[src/rtl/addsub_pkg.sv]
// addsub_pkg: shared widths, opcode and FSM state type for the add/sub functional unit
package addsub_pkg;
  localparam int TAG_W = 3;
  localparam int DATA_W = 16;
  localparam int CDB_W = 19;
  localparam logic [2:0] OP_SUB = 3'b001;
  typedef enum logic [1:0] {IDLE, EXEC, WB} state_t;
endpackage

[src/rtl/addsub_core.sv]
// addsub_core: combinational 16-bit add/subtract with optional signed overflow (ADDSUB_OVF_EN)
module addsub_core
  import addsub_pkg::*;
(
  input  logic [DATA_W-1:0] a,
  input  logic [DATA_W-1:0] b,
  input  logic              sub,
  output logic [DATA_W-1:0] result
`ifdef ADDSUB_OVF_EN
  ,
  output logic              ovf
`endif
);
  assign result = sub ? a - b : a + b;
`ifdef ADDSUB_OVF_EN
  // overflow when the result sign differs from A while the effective operands share a sign
  assign ovf = (a[DATA_W-1] ^ result[DATA_W-1]) & ~(a[DATA_W-1] ^ b[DATA_W-1] ^ sub);
`endif
endmodule

[src/rtl/addsub_fu.sv]
// addsub_fu: multi-cycle add/sub unit with dispatch handshake and CDB writeback; ADDSUB_OVF_EN adds ovf output
module addsub_fu
  import addsub_pkg::*;
#(
  parameter int LATENCY = 2
) (
  input  logic              CLK,
  input  logic              CLR,
  input  logic              despacho,
  input  logic [DATA_W-1:0] Valor1,
  input  logic [DATA_W-1:0] Valor2,
  input  logic [2:0]        OP,
  input  logic [TAG_W-1:0]  ID_in,
  output logic              confirma,
  output logic              busy,
  output logic              cdb_req,
  input  logic              cdb_grant,
  output logic [CDB_W-1:0]  CDB_out
`ifdef ADDSUB_OVF_EN
  ,
  output logic              ovf
`endif
);
  state_t             state;
  logic [1:0]         cnt;
  logic [DATA_W-1:0]  a_q, b_q, res_q, res_d;
  logic [2:0]         op_q;
  logic [TAG_W-1:0]   tag_q;
`ifdef ADDSUB_OVF_EN
  logic               ovf_q, ovf_d;
`endif

  addsub_core u_core (
    .a      (a_q),
    .b      (b_q),
    .sub    (op_q == OP_SUB),
    .result (res_d)
`ifdef ADDSUB_OVF_EN
    ,
    .ovf    (ovf_d)
`endif
  );

  assign busy    = state != IDLE;
  assign cdb_req = state == WB;
  assign CDB_out = cdb_req ? {tag_q, res_q} : '0;
`ifdef ADDSUB_OVF_EN
  assign ovf     = cdb_req & ovf_q;
`endif

  // accept in IDLE, count down in EXEC, hold the bus word in WB until granted
  always_ff @(posedge CLK or negedge CLR)
    if (!CLR) begin
      state    <= IDLE;
      cnt      <= 2'd0;
      confirma <= 1'b0;
      a_q      <= '0;
      b_q      <= '0;
      op_q     <= '0;
      tag_q    <= '0;
      res_q    <= '0;
`ifdef ADDSUB_OVF_EN
      ovf_q    <= 1'b0;
`endif
    end else begin
      confirma <= 1'b0;
      if (state == IDLE && despacho && ID_in != '0) begin
        state    <= EXEC;
        cnt      <= 2'(LATENCY - 1);
        confirma <= 1'b1;
        a_q      <= Valor1;
        b_q      <= Valor2;
        op_q     <= OP;
        tag_q    <= ID_in;
      end else if (state == EXEC) begin
        if (cnt == 2'd0) begin
          state <= WB;
          res_q <= res_d;
`ifdef ADDSUB_OVF_EN
          ovf_q <= ovf_d;
`endif
        end else
          cnt <= cnt - 2'd1;
      end else if (state == WB && cdb_grant)
        state <= IDLE;
    end
endmodule
[config.mk]
export PLATFORM = asap7
export DESIGN_NAME = addsub_fu
export DESIGN_NICKNAME = d
export VERILOG_FILES = /design/src/rtl/addsub_pkg.sv /design/src/rtl/addsub_core.sv /design/src/rtl/addsub_fu.sv
export SDC_FILE = /design/constraint.sdc
export NUM_CORES = 1
export LEC_CHECK = 0
export ABC_AREA = 1
export ABC_CLOCK_PERIOD_IN_PS = 290
export CAP_MARGIN = 10
export CORE_ASPECT_RATIO = 0.6
export CORE_MARGIN = 0.75
export CORE_UTILIZATION = 52
export CORNER = BC
export DETAILED_ROUTE_END_ITERATION = 12
export DONT_BUFFER_PORTS = 1
export GPL_TIMING_DRIVEN = 0
export PLACE_DENSITY = 0.83
export SYNTH_ARGS = -nofsm -noshare
export SYNTH_HDL_FRONTEND = slang
export SYNTH_SLANG_ARGS = --single-unit
[constraint.sdc]
# times in ps, capacitances in fF
create_clock -name CLK -period 290 [get_ports CLK]
set_clock_uncertainty 10 [all_clocks]
set_input_delay 58 -clock CLK [delete_from_list [all_inputs] [get_ports CLK]]
set_output_delay 58 -clock CLK [all_outputs]
set_load 2 [all_outputs]
==> results of run 1 <==
## metrics by stage
| step | setup slack, ps | instance area (um2) | instances |
|---|---|---|---|
| floorplan | -13.9 | 71.0 | 623 |
| global placement | -31.0 | 72.8 | 687 |
| detailed placement | -36.3 | 72.8 | 687 |
| CTS | -1.54 | 81.1 | 770 |
| global route | -15.9 | 84.5 | 800 |
| finish | -10.2 | 84.5 | 800 |
## layout by cell type, fill, tap and decap left out, types with 3 or more instances in the layout
| cell | instances |
|---|---|
| XNOR2x2 | 3 |
| BUFx2 | 59 |
| BUFx6f | 10 |
| NAND2x2 | 13 |
| INVx3 | 4 |
| AO21x1 | 61 |
| NOR2x1 | 90 |
| TIEHIx1 | 59 |
| AND3x1 | 25 |
| DFFASRHQNx1 | 59 |
| AND2x2 | 8 |
| NAND3x1 | 9 |
| NAND2x1 | 59 |
| INVx2 | 9 |
| INVx1 | 74 |
| BUFx3 | 55 |
| AOI21x1 | 31 |
| OAI21x1 | 46 |
| NOR3x1 | 8 |
| NOR2x2 | 12 |
| XOR2x2 | 14 |
| INVx4 | 3 |
| BUFx4 | 9 |
## cell families (layout without fill, tap and decap cells)
group | count (synthesis) | count (layout) | share of synthesized area
fa+ha+maj | 2 | 2 | 0.00491
other cells | 1 | 59 | 0.000640
compound gates | 142 | 142 | 0.217
xor+xnor | 19 | 19 | 0.0450
simple gates | 229 | 229 | 0.319
buf+inv | 113 | 226 | 0.0862
flops | 59 | 59 | 0.327
## layer usage
metal | global-route usage | share of wire | vias up | wire, um
M5 | 0.0211 | 0.017 | 0 | 25
M6 | 0 | 0 | 0 | 0
M7 | 0 | 0 | - | 0
M2 | 0.259 | 0.38 | 2862 | 560
M1 | - | - | 2042 | -
M4 | 0.0410 | 0.12 | 33 | 175
M3 | 0.201 | 0.48 | 327 | 703
## worst min-delay path by stage
stage                 to  cells after the start       start
2_1_floorplan     a_q[0]                      0         CLR
3_3_place_gp   res_q[13]                      0         CLR
3_5_place_dp   res_q[10]                      0         CLR
4_1_cts          b_q[13]                      1  Valor2[13]
5_1_grt         state[1]                      2   cdb_grant
6_report        state[1]                      2   cdb_grant
## state kept, by name (all words and copies together), names as in the netlist
register	flops
res_q	16
cnt	2
tag_q	3
confirma	1
a_q	16
state	2
b_q	16
op_q	3
## final cells by class
class,count,share of cell area
buffer,27,0.0271
tie,59,0.0305
inverter,86,0.0471
multi-input combinational,392,0.490
clock inverter,5,0.00518
sequential,59,0.265
clock buffer,11,0.0150
timing repair buffer,97,0.0980
tap,64,0.0221
## cell usage after synthesis (3+ instances only)
master / instances
BUFx2: 24
XOR2x2: 14
NAND2x1: 68
NOR3x1: 8
DFFASRHQNx1: 59
AND3x1: 25
INVx1: 83
XNOR2x2: 3
NOR2x1: 100
NAND2x2: 4
AO21x1: 61
AOI21x1: 31
OAI21x1: 46
AND2x2: 9
NAND3x1: 11
## timing repair
action                                  in CTS  in global routing
endpoints found under the setup margin       9                  9
gates resized for setup                     19                 18
pin swaps                                   31                 32
cloned                                       0                  0
endpoints found under the hold margin       90                  6
setup buffers                               35                 24
hold buffers                                32                  6
==> flow_summary.yaml, run 1 <==
status:
  status: "finished with violations"
  violations: "negative setup slack"
critical_path:
  cpPeakStageDelay_ps: 44
  crit_buf_inv: 2
  path_cells: "BUFx6f > BUFx3 > NAND3x1 > NOR2x1 > AOI21x1 > NOR2x1 > OAI21x1 > NAND2x1 > NOR2x1 > NAND2x1 > OAI21x1 > AOI21x1 > XOR2x1 > OAI21x1"
  reg2reg_depth: 14
  r2r_start: "b_q[0]"
  r2r_setup_slack_ps: -10
  crit_end: "res_q[15]"
  crit_family: "simple AND/OR/NAND/NOR gates"
  end_kind: "flop"
  start_kind: "flop"
  cp.arrival_ps: 323
  cp.required_ps: 313
  cp.depth: 14
  r2r_end: "res_q[15]"
  worstSetupPathType: "flop to flop"
  slowest_stage: "DFFASRHQNx1"
  crit_start: "b_q[0]"
  cp_max_fo: 4
global_routing:
  grt_pass1_vias: 4852
  grt-ovfl-total: 0
  grt_pass1_wl_um: 2290
  grt_util_all_layers: 0.106
  grt_start_max_net_pins: 60
clocking:
  cts_tree: "done"
  cts_max_path_buffers: 2
  numClockSinks: 59
  numCtsBuffers: 9
  htree_num_levels: 3
  clk_pin_slew_ps: 18
  insertion_delay_ps: 48
  cts-root-buf: "BUFx4"
drt:
  drt_pass1_iterations: 4
  drc_errors: 0
  drt_iter0_drc: 91
  vias: 5264
  antenna_left: 0
  drt-total-wl_um: 1460
  routedWlPerCell_um: 1.83
  vias_per_cell: 6.58
yosys:
  postSynthCellCount: 565
  yosys.area.top_type: "DFFASRHQNx1"
  async_reset_ff_frac: 1.00
  synth_ff_type: "DFFASRHQNx1"
  syn_area_per_cell_um2: 0.121
  synth_seq_area_share: 0.327
  syn-cell-area_um2: 68.3
  synth_cell_types: 29
  ys_warn_count: 1
  synth-seq-cells: 59
  yosys.area.top_type_share: 0.327
  synthTopCellsByArea: "DFFASRHQNx1 33%, NOR2x1 13%, NAND2x1 8.7%"
placement:
  hpwl_um: 1060
  portBuffers: 0
  gp_congestion: 0.560
layout:
  final_util: 0.663
  multi_input_area_um2: 41.4
  seqCellArea_um2: 22.4
  drive_gt1_frac: 0.285
  area_delta_synth_final_pct: 23.7
  layout.nets: 774
  diodes: 0
  nFillCells: 647
sta:
  holdWs_ps: 5.03
  hold_viol_final: 0
  relSlewSlack: 0.358
  slew_viol_final: 0
  tns_ps: -49.2
  period_share: 1.04
  worst_slack_ps: -10.2
  tightest_slew_ps: 205
  fmax_mhz: 3330
  finalSetupViolations: 8
  grt_setup_unrepaired: "yes"
  period_needed_ps: 300
floorplanning:
  die_y_um: 10.4
  rows: 32
  start_util: 0.536
  die-area_um2: 169
  die_w_um: 16.3
  num_io_pins: 64
  coreArea_um2: 127
run:
  max_cap_violations: 0
hold_path:
  hp-class: "input port to flop"
Power of run 1 is left out: the tool's default activity adds up to more than one toggle a clock period on the data nets, which glitch-free logic cannot reach.
==> run 2: changes to the inputs <==
--- a/config.mk
+++ b/config.mk
@@ -5,17 +5,17 @@
 export SDC_FILE = /design/constraint.sdc
 export NUM_CORES = 1
 export LEC_CHECK = 0
-export ABC_AREA = 1
-export ABC_CLOCK_PERIOD_IN_PS = 290
+export ABC_CLOCK_PERIOD_IN_PS = 325
 export CAP_MARGIN = 10
 export CORE_ASPECT_RATIO = 0.6
 export CORE_MARGIN = 0.75
 export CORE_UTILIZATION = 52
 export CORNER = BC
+export CTS_CLUSTER_SIZE = 24
 export DETAILED_ROUTE_END_ITERATION = 12
 export DONT_BUFFER_PORTS = 1
 export GPL_TIMING_DRIVEN = 0
-export PLACE_DENSITY = 0.83
+export PLACE_DENSITY = 0.81
 export SYNTH_ARGS = -nofsm -noshare
 export SYNTH_HDL_FRONTEND = slang
 export SYNTH_SLANG_ARGS = --single-unit
==> constraint.sdc (replaced) <==
# times in ps, capacitances in fF
create_clock -name CLK -period 325 [get_ports CLK]
set_clock_uncertainty 10 [all_clocks]
set_input_delay 65 -clock CLK [delete_from_list [all_inputs] [get_ports CLK]]
set_output_delay 65 -clock CLK [all_outputs]
set_load 2 [all_outputs]
==> flow_summary.yaml, run 2 <==
status:
  status: "finished with violations"
  violations: "negative setup slack"
layout:
  top_regs: "a_q: 16 flops, b_q: 16 flops, res_q: 16 flops"
  drive_gt1_frac: 0.331
  layout.nets: 581
  diodes: 0
  final_cell_mix: "59 x DFFASRHQNx1, 59 x TIEHIx1, 53 x AO21x1"
  area_delta_synth_final_pct: 12.9
yosys:
  synth_cell_types: 41
  syn_area_per_cell_um2: 0.138
  synth-simple-area-share: 0.258
  synth_fa_ha_area_frac: 0.0159
  synth_seq_area_share: 0.359
  synth.top_cells.by_count: "59 x DFFASRHQNx1, 54 x AO21x1, 46 x NOR2x1, 29 x INVx1"
  synth_ff_type: "DFFASRHQNx1"
  synth.most_common_cell: "DFFASRHQNx1"
  ys_warn_count: 1
  synth-compound-area-share: 0.235
  synthXorXnorAreaFrac: 0.0775
  async_reset_ff_frac: 1.00
  synthTopCellsByArea: "DFFASRHQNx1 36%, AO21x1 7.6%, NOR2x1 6.5%"
  synth_comb_area_leader: "simple AND/OR/NAND/NOR gates"
  postSynthCellCount: 452
  synth-seq-cells: 59
  syn-cell-area_um2: 62.2
  yosys.area.top_type: "DFFASRHQNx1"
  yosys.area.top_type_share: 0.359
clocking:
  insertion_delay_ps: 46
  cts_max_path_buffers: 2
  cts-root-buf: "BUFx4"
  cts_tree: "done"
  clk_pin_slew_ps: 16
  htree_num_levels: 3
  numClockSinks: 59
  numCtsBuffers: 9
floorplanning:
  die_w_um: 15.6
  die_y_um: 9.97
  die-area_um2: 156
  rows: 31
  start_util: 0.528
  num_io_pins: 64
  coreArea_um2: 118
sta:
  worst_slack_ps: -5.40
  finalSetupViolations: 2
  period_needed_ps: 330
  fmax_mhz: 3030
  hold_viol_final: 0
  grt_setup_unrepaired: "yes"
  holdWs_ps: 7.76
  relSlewSlack: 0.355
  slew_viol_final: 0
  tightest_slew_ps: 206
  period_share: 1.02
run:
  max_cap_violations: 0
hold_path:
  hp-class: "input port to flop"
  min_to: "op_q[1]"
  min_delay_path_depth: 1
  hold_path.startpoint: "OP[1]"
critical_path:
  r2r_end: "res_q[10]"
  cp_max_fo: 5
  cp.arrival_ps: 353
  cp.required_ps: 348
  crit_start: "op_q[1]"
  start_kind: "flop"
  cpPeakStageDelay_ps: 57
  crit_family: "compound AO/OA/AOI/OAI gates"
  worstSetupPathType: "flop to flop"
  r2r_start: "op_q[1]"
  slowest_stage: "DFFASRHQNx1"
  crit_buf_inv: 2
  reg2reg_depth: 13
  r2r_setup_slack_ps: -5
  path_cells: "AND2x4 > BUFx6f > AO21x2 > AND2x4 > FAx1 > INVx1 > AO21x1 > OA211x2 > OA31x2 > OA21x2 > OA21x2 > XOR2x2 > OA21x2"
  crit_top_cell: "OA21x2"
  end_kind: "flop"
pwr:
  total_power_uw: 437
  vdd_drop_max_mv: 2.00
  p_seq_frac: 0.431
  p_leak_uw: 0.0452
  p_clk_frac: 0.541
  pwr-share-comb: 0.028
  p_per_area_mw_per_mm2: 6220
  power.internal_uw: 321
  switching_share: 0.266
  power.switching_uw: 116
global_routing:
  grt_pass1_wl_um: 2060
  grt_util_all_layers: 0.105
  grt_pass1_vias: 4148
  grt_start_max_net_pins: 60
  grt-ovfl-total: 0
placement:
  gp_congestion: 0.632
  hpwl_um: 1030
  portBuffers: 0
drt:
  drc_errors: 0
  drt_pass1_iterations: 4
  vias: 4637
  wl_m4_um: 196
  route.m3.wl_um: 568
  drt-total-wl_um: 1320
  antenna_left: 0
  routedWlPerCell_um: 2.18
  m2_length_um: 526
  vias_per_cell: 7.66
  drt_iter0_drc: 111
## run 2: through the flow
step / setup TNS, ps / util / std cells / instance area, um2 / worst slack [ps]
after CTS: -13.3 / 0.591 / 599 / 69.7 / -8.13
after detailed placement: -59.6 / 0.565 / 572 / 66.7 / -24.3
after global placement: -51.7 / 0.565 / 572 / 66.7 / -21.6
after floorplan: -12.6 / - / 510 / 64.9 / -7.92
after global routing: -18.9 / 0.596 / 605 / 70.3 / -10.0
final: -9.06 / 0.596 / 605 / 70.3 / -5.40
## run 2: repair_timing
action | in CTS | in global routing
resized for setup | 4 | 2
setup buffers | 10 | 6
pin swaps | 7 | 9
gates cloned | 0 | 0
endpoints found under the setup margin | 6 | 15
hold buffers | 1 | 0
endpoints found under the hold margin | 59 | 0
## run 2: final cells by class
cell class              instances  area [um2]
fillers                       634        47.7
flip-flops and latches         59        22.4
tie cells                      59        2.58
inverters                      29        1.28
multi-input cells             340        36.8
clock buffers                  13        1.68
clock inverters                 3       0.219
well taps                      62        1.81
plain buffers                  23        2.07
repair buffers                 17        1.47
## run 2: worst max-delay path by stage
stage               cells past startpoint        end  slack, ps
floorplan                              13  res_q[10]         -8
global placement                       13  res_q[10]        -22
finish                                 13  res_q[10]         -5
detailed placement                     13  res_q[10]        -24
global route                           13  res_q[10]        -10
CTS                                    13  res_q[10]         -8
## run 2: power groups by stage
stage	combinational (uW)	clock (uW)	sequential [uW]
after global placement	6.52	0	193
after CTS	12.0	238	188
final	12.3	236	188
after global routing	13.6	247	188
after floorplan	6.50	0	193
after detailed placement	6.52	0	193
## run 2: worst register-to-register path, stage delays in order (launching register included)
cell         delay (ps)
DFFASRHQNx1          57
AND2x4               23
BUFx6f               13
AO21x2               18
AND2x4               15
FAx1                 18
INVx1                15
AO21x1               17
OA211x2              27
OA31x2               19
OA21x2               19
OA21x2               24
XOR2x2               27
OA21x2               15
## run 2: layer usage
layer  part of all wire  vias up  track usage
M5                0.023        0       0.0205
M6                    0        0            0
M2                 0.40     2554        0.260
M4                 0.15       39       0.0511
M1                    -     1695            -
M7                    0        -            0
M3                 0.43      349        0.185
## run 2: logic make-up after synthesis
family | Yosys count
xor gates and xnor gates | 30
buffers and inverters | 52
AOI/OAI and AO/OA | 128
adders and majority gates | 7
and+or+nand+nor | 175
DFF | 59
other | 1
Note: power is estimated with default switching activity, not from simulation.
==> run 3: changes to the inputs <==
--- a/config.mk
+++ b/config.mk
@@ -7,15 +7,18 @@
 export LEC_CHECK = 0
 export ABC_CLOCK_PERIOD_IN_PS = 325
 export CAP_MARGIN = 10
+export CELL_PAD_IN_SITES_DETAIL_PLACEMENT = 1
+export CELL_PAD_IN_SITES_GLOBAL_PLACEMENT = 2
 export CORE_ASPECT_RATIO = 0.6
 export CORE_MARGIN = 0.75
-export CORE_UTILIZATION = 52
+export CORE_UTILIZATION = 43
 export CORNER = BC
 export CTS_CLUSTER_SIZE = 24
 export DETAILED_ROUTE_END_ITERATION = 12
 export DONT_BUFFER_PORTS = 1
 export GPL_TIMING_DRIVEN = 0
-export PLACE_DENSITY = 0.81
+export HOLD_SLACK_MARGIN = 12.0
+export PLACE_DENSITY = 0.94
 export SYNTH_ARGS = -nofsm -noshare
 export SYNTH_HDL_FRONTEND = slang
 export SYNTH_SLANG_ARGS = --single-unit
==> flow_summary.yaml, run 3 (synthesized netlist as in run 2, its figures left out) <==
sta:
  holdWs_ps: 18.2
  finalSetupViolations: 3
  tns_ps: -17.0
  worst_slack_ps: -9.24
  period_needed_ps: 334
  hold_viol_final: 0
  fmax_mhz: 2990
  slew_viol_final: 0
  tightest_slew_ps: 261
  relSlewSlack: 0.185
  period_share: 1.03
  grt_setup_unrepaired: "yes"
floorplanning:
  num_io_pins: 64
  die_y_um: 10.8
  rows: 34
  die_w_um: 17.0
  coreArea_um2: 142
  start_util: 0.437
  die-area_um2: 184
critical_path:
  cp.required_ps: 349
  path_cells: "AND2x4 > BUFx6f > AO21x2 > AND2x4 > FAx1 > INVx1 > AO21x1 > OA211x2 > OA31x2 > OA21x2 > OA21x2 > XOR2x2 > OA21x2"
  slowest_stage: "DFFASRHQNx1"
  cp_max_fo: 5
  cp.arrival_ps: 358
  r2r_setup_slack_ps: -9
  crit_buf_inv: 2
  reg2reg_depth: 13
  worstSetupPathType: "flop to flop"
  crit_start: "op_q[2]"
  crit_top_cell: "OA21x2"
  crit_family: "compound AO/OA/AOI/OAI gates"
  cpPeakStageDelay_ps: 57
  start_kind: "flop"
  r2r_end: "res_q[10]"
  r2r_start: "op_q[2]"
  end_kind: "flop"
layout:
  top_regs: "a_q: 16 flops, b_q: 16 flops, res_q: 16 flops"
  nFillCells: 983
  area_delta_synth_final_pct: 17.2
  drive_gt1_frac: 0.369
  finalNonFillerCells: 643
  final_cell_mix: "59 x DFFASRHQNx1, 59 x TIEHIx1, 53 x AO21x1"
  diodes: 0
  layout.nets: 613
drt:
  drc_errors: 0
  drt_iter0_drc: 137
  drt_pass1_iterations: 4
  routedWlPerCell_um: 2.34
  antenna_left: 0
  vias_per_cell: 7.47
  drt-total-wl_um: 1500
  vias: 4803
global_routing:
  grt_pass1_vias: 4442
  grt_util_all_layers: 0.101
  grt_start_max_net_pins: 60
  grt-ovfl-total: 0
  grt_pass1_wl_um: 2290
hold_path:
  min_to: "tag_q[0]"
  min_delay_path_depth: 2
  hold_path.startpoint: "ID_in[0]"
  hp-class: "input port to flop"
placement:
  hpwl_um: 1140
  place_ws_ps: -27.1
  dpl.cell_count: 578
  gp_congestion: 0.592
  portBuffers: 0
run:
  max_cap_violations: 0
pwr:
  p_leak_uw: 0.0475
  total_power_uw: 442
  vdd_drop_max_mv: 1.95
  p_per_area_mw_per_mm2: 6060
clocking:
  insertion_delay_ps: 47
  numCtsBuffers: 9
  clk_pin_slew_ps: 16
  htree_num_levels: 3
  cts_max_path_buffers: 2
  numClockSinks: 59
  cts-root-buf: "BUFx4"
  cts_tree: "done"
status:
  violations: "negative setup slack"
  status: "finished with violations"
[run 3: changes by cell type in the layout (fill, tap and decap cells not counted), sizes merged]
cell,before,now
BUF,53,85
[run 3: worst max path at each step]
stage | slack, ps | endpoint | cells past startpoint
after floorplan | -8 | res_q[10] | 13
after global placement | -23 | res_q[10] | 13
after detailed placement | -27 | res_q[10] | 13
after CTS | -12 | res_q[14] | 12
after global routing | -15 | res_q[10] | 13
final | -9 | res_q[10] | 13
[run 3: layout make-up]
| cell class | instances | area [um2] | area share |
|---|---|---|---|
| buffer | 23 | 2.07 | 0.0284 |
| inverter | 29 | 1.28 | 0.0176 |
| timing repair buffer | 49 | 4.01 | 0.0550 |
| tap | 68 | 1.98 | 0.0272 |
| multi-input combinational | 340 | 36.8 | 0.504 |
| clock buffer | 13 | 1.62 | 0.0222 |
| sequential | 59 | 22.4 | 0.307 |
| tie | 59 | 2.58 | 0.0354 |
| clock inverter | 3 | 0.233 | 0.00320 |
[run 3: repair_timing]
action / CTS / global route
setup buffers: 8 / 14
pin swaps: 7 / 24
gates resized for setup: 4 / 4
hold buffers: 27 / 0
endpoints found under the setup margin: 14 / 14
endpoints found under the hold margin: 85 / 0
[run 3: metrics by stage]
stage / instance area, um2 / util
floorplan: 64.9 / -
global placement: 66.8 / 0.470
detailed placement: 66.8 / 0.470
CTS: 71.5 / 0.503
global route: 72.9 / 0.513
finish: 72.9 / 0.513
[run 3: power breakdown]
| group | internal, uW | switching, uW | leakage (uW) |
|---|---|---|---|
| registers | 188 | 0 | 0.00673 |
| logic | 5.68 | 13.9 | 0.0393 |
| clock network | 126 | 108 | 0.00146 |
[run 3: layer usage]
| metal | vias to the layer above | wire length (um) | global-route usage |
|---|---|---|---|
| M1 | 1761 | - | - |
| M2 | 2696 | 595 | 0.238 |
| M3 | 307 | 699 | 0.197 |
| M4 | 39 | 171 | 0.0396 |
| M5 | 0 | 36 | 0.0202 |
| M6 | 0 | 0 | 0 |
| M7 | - | 0 | 0 |
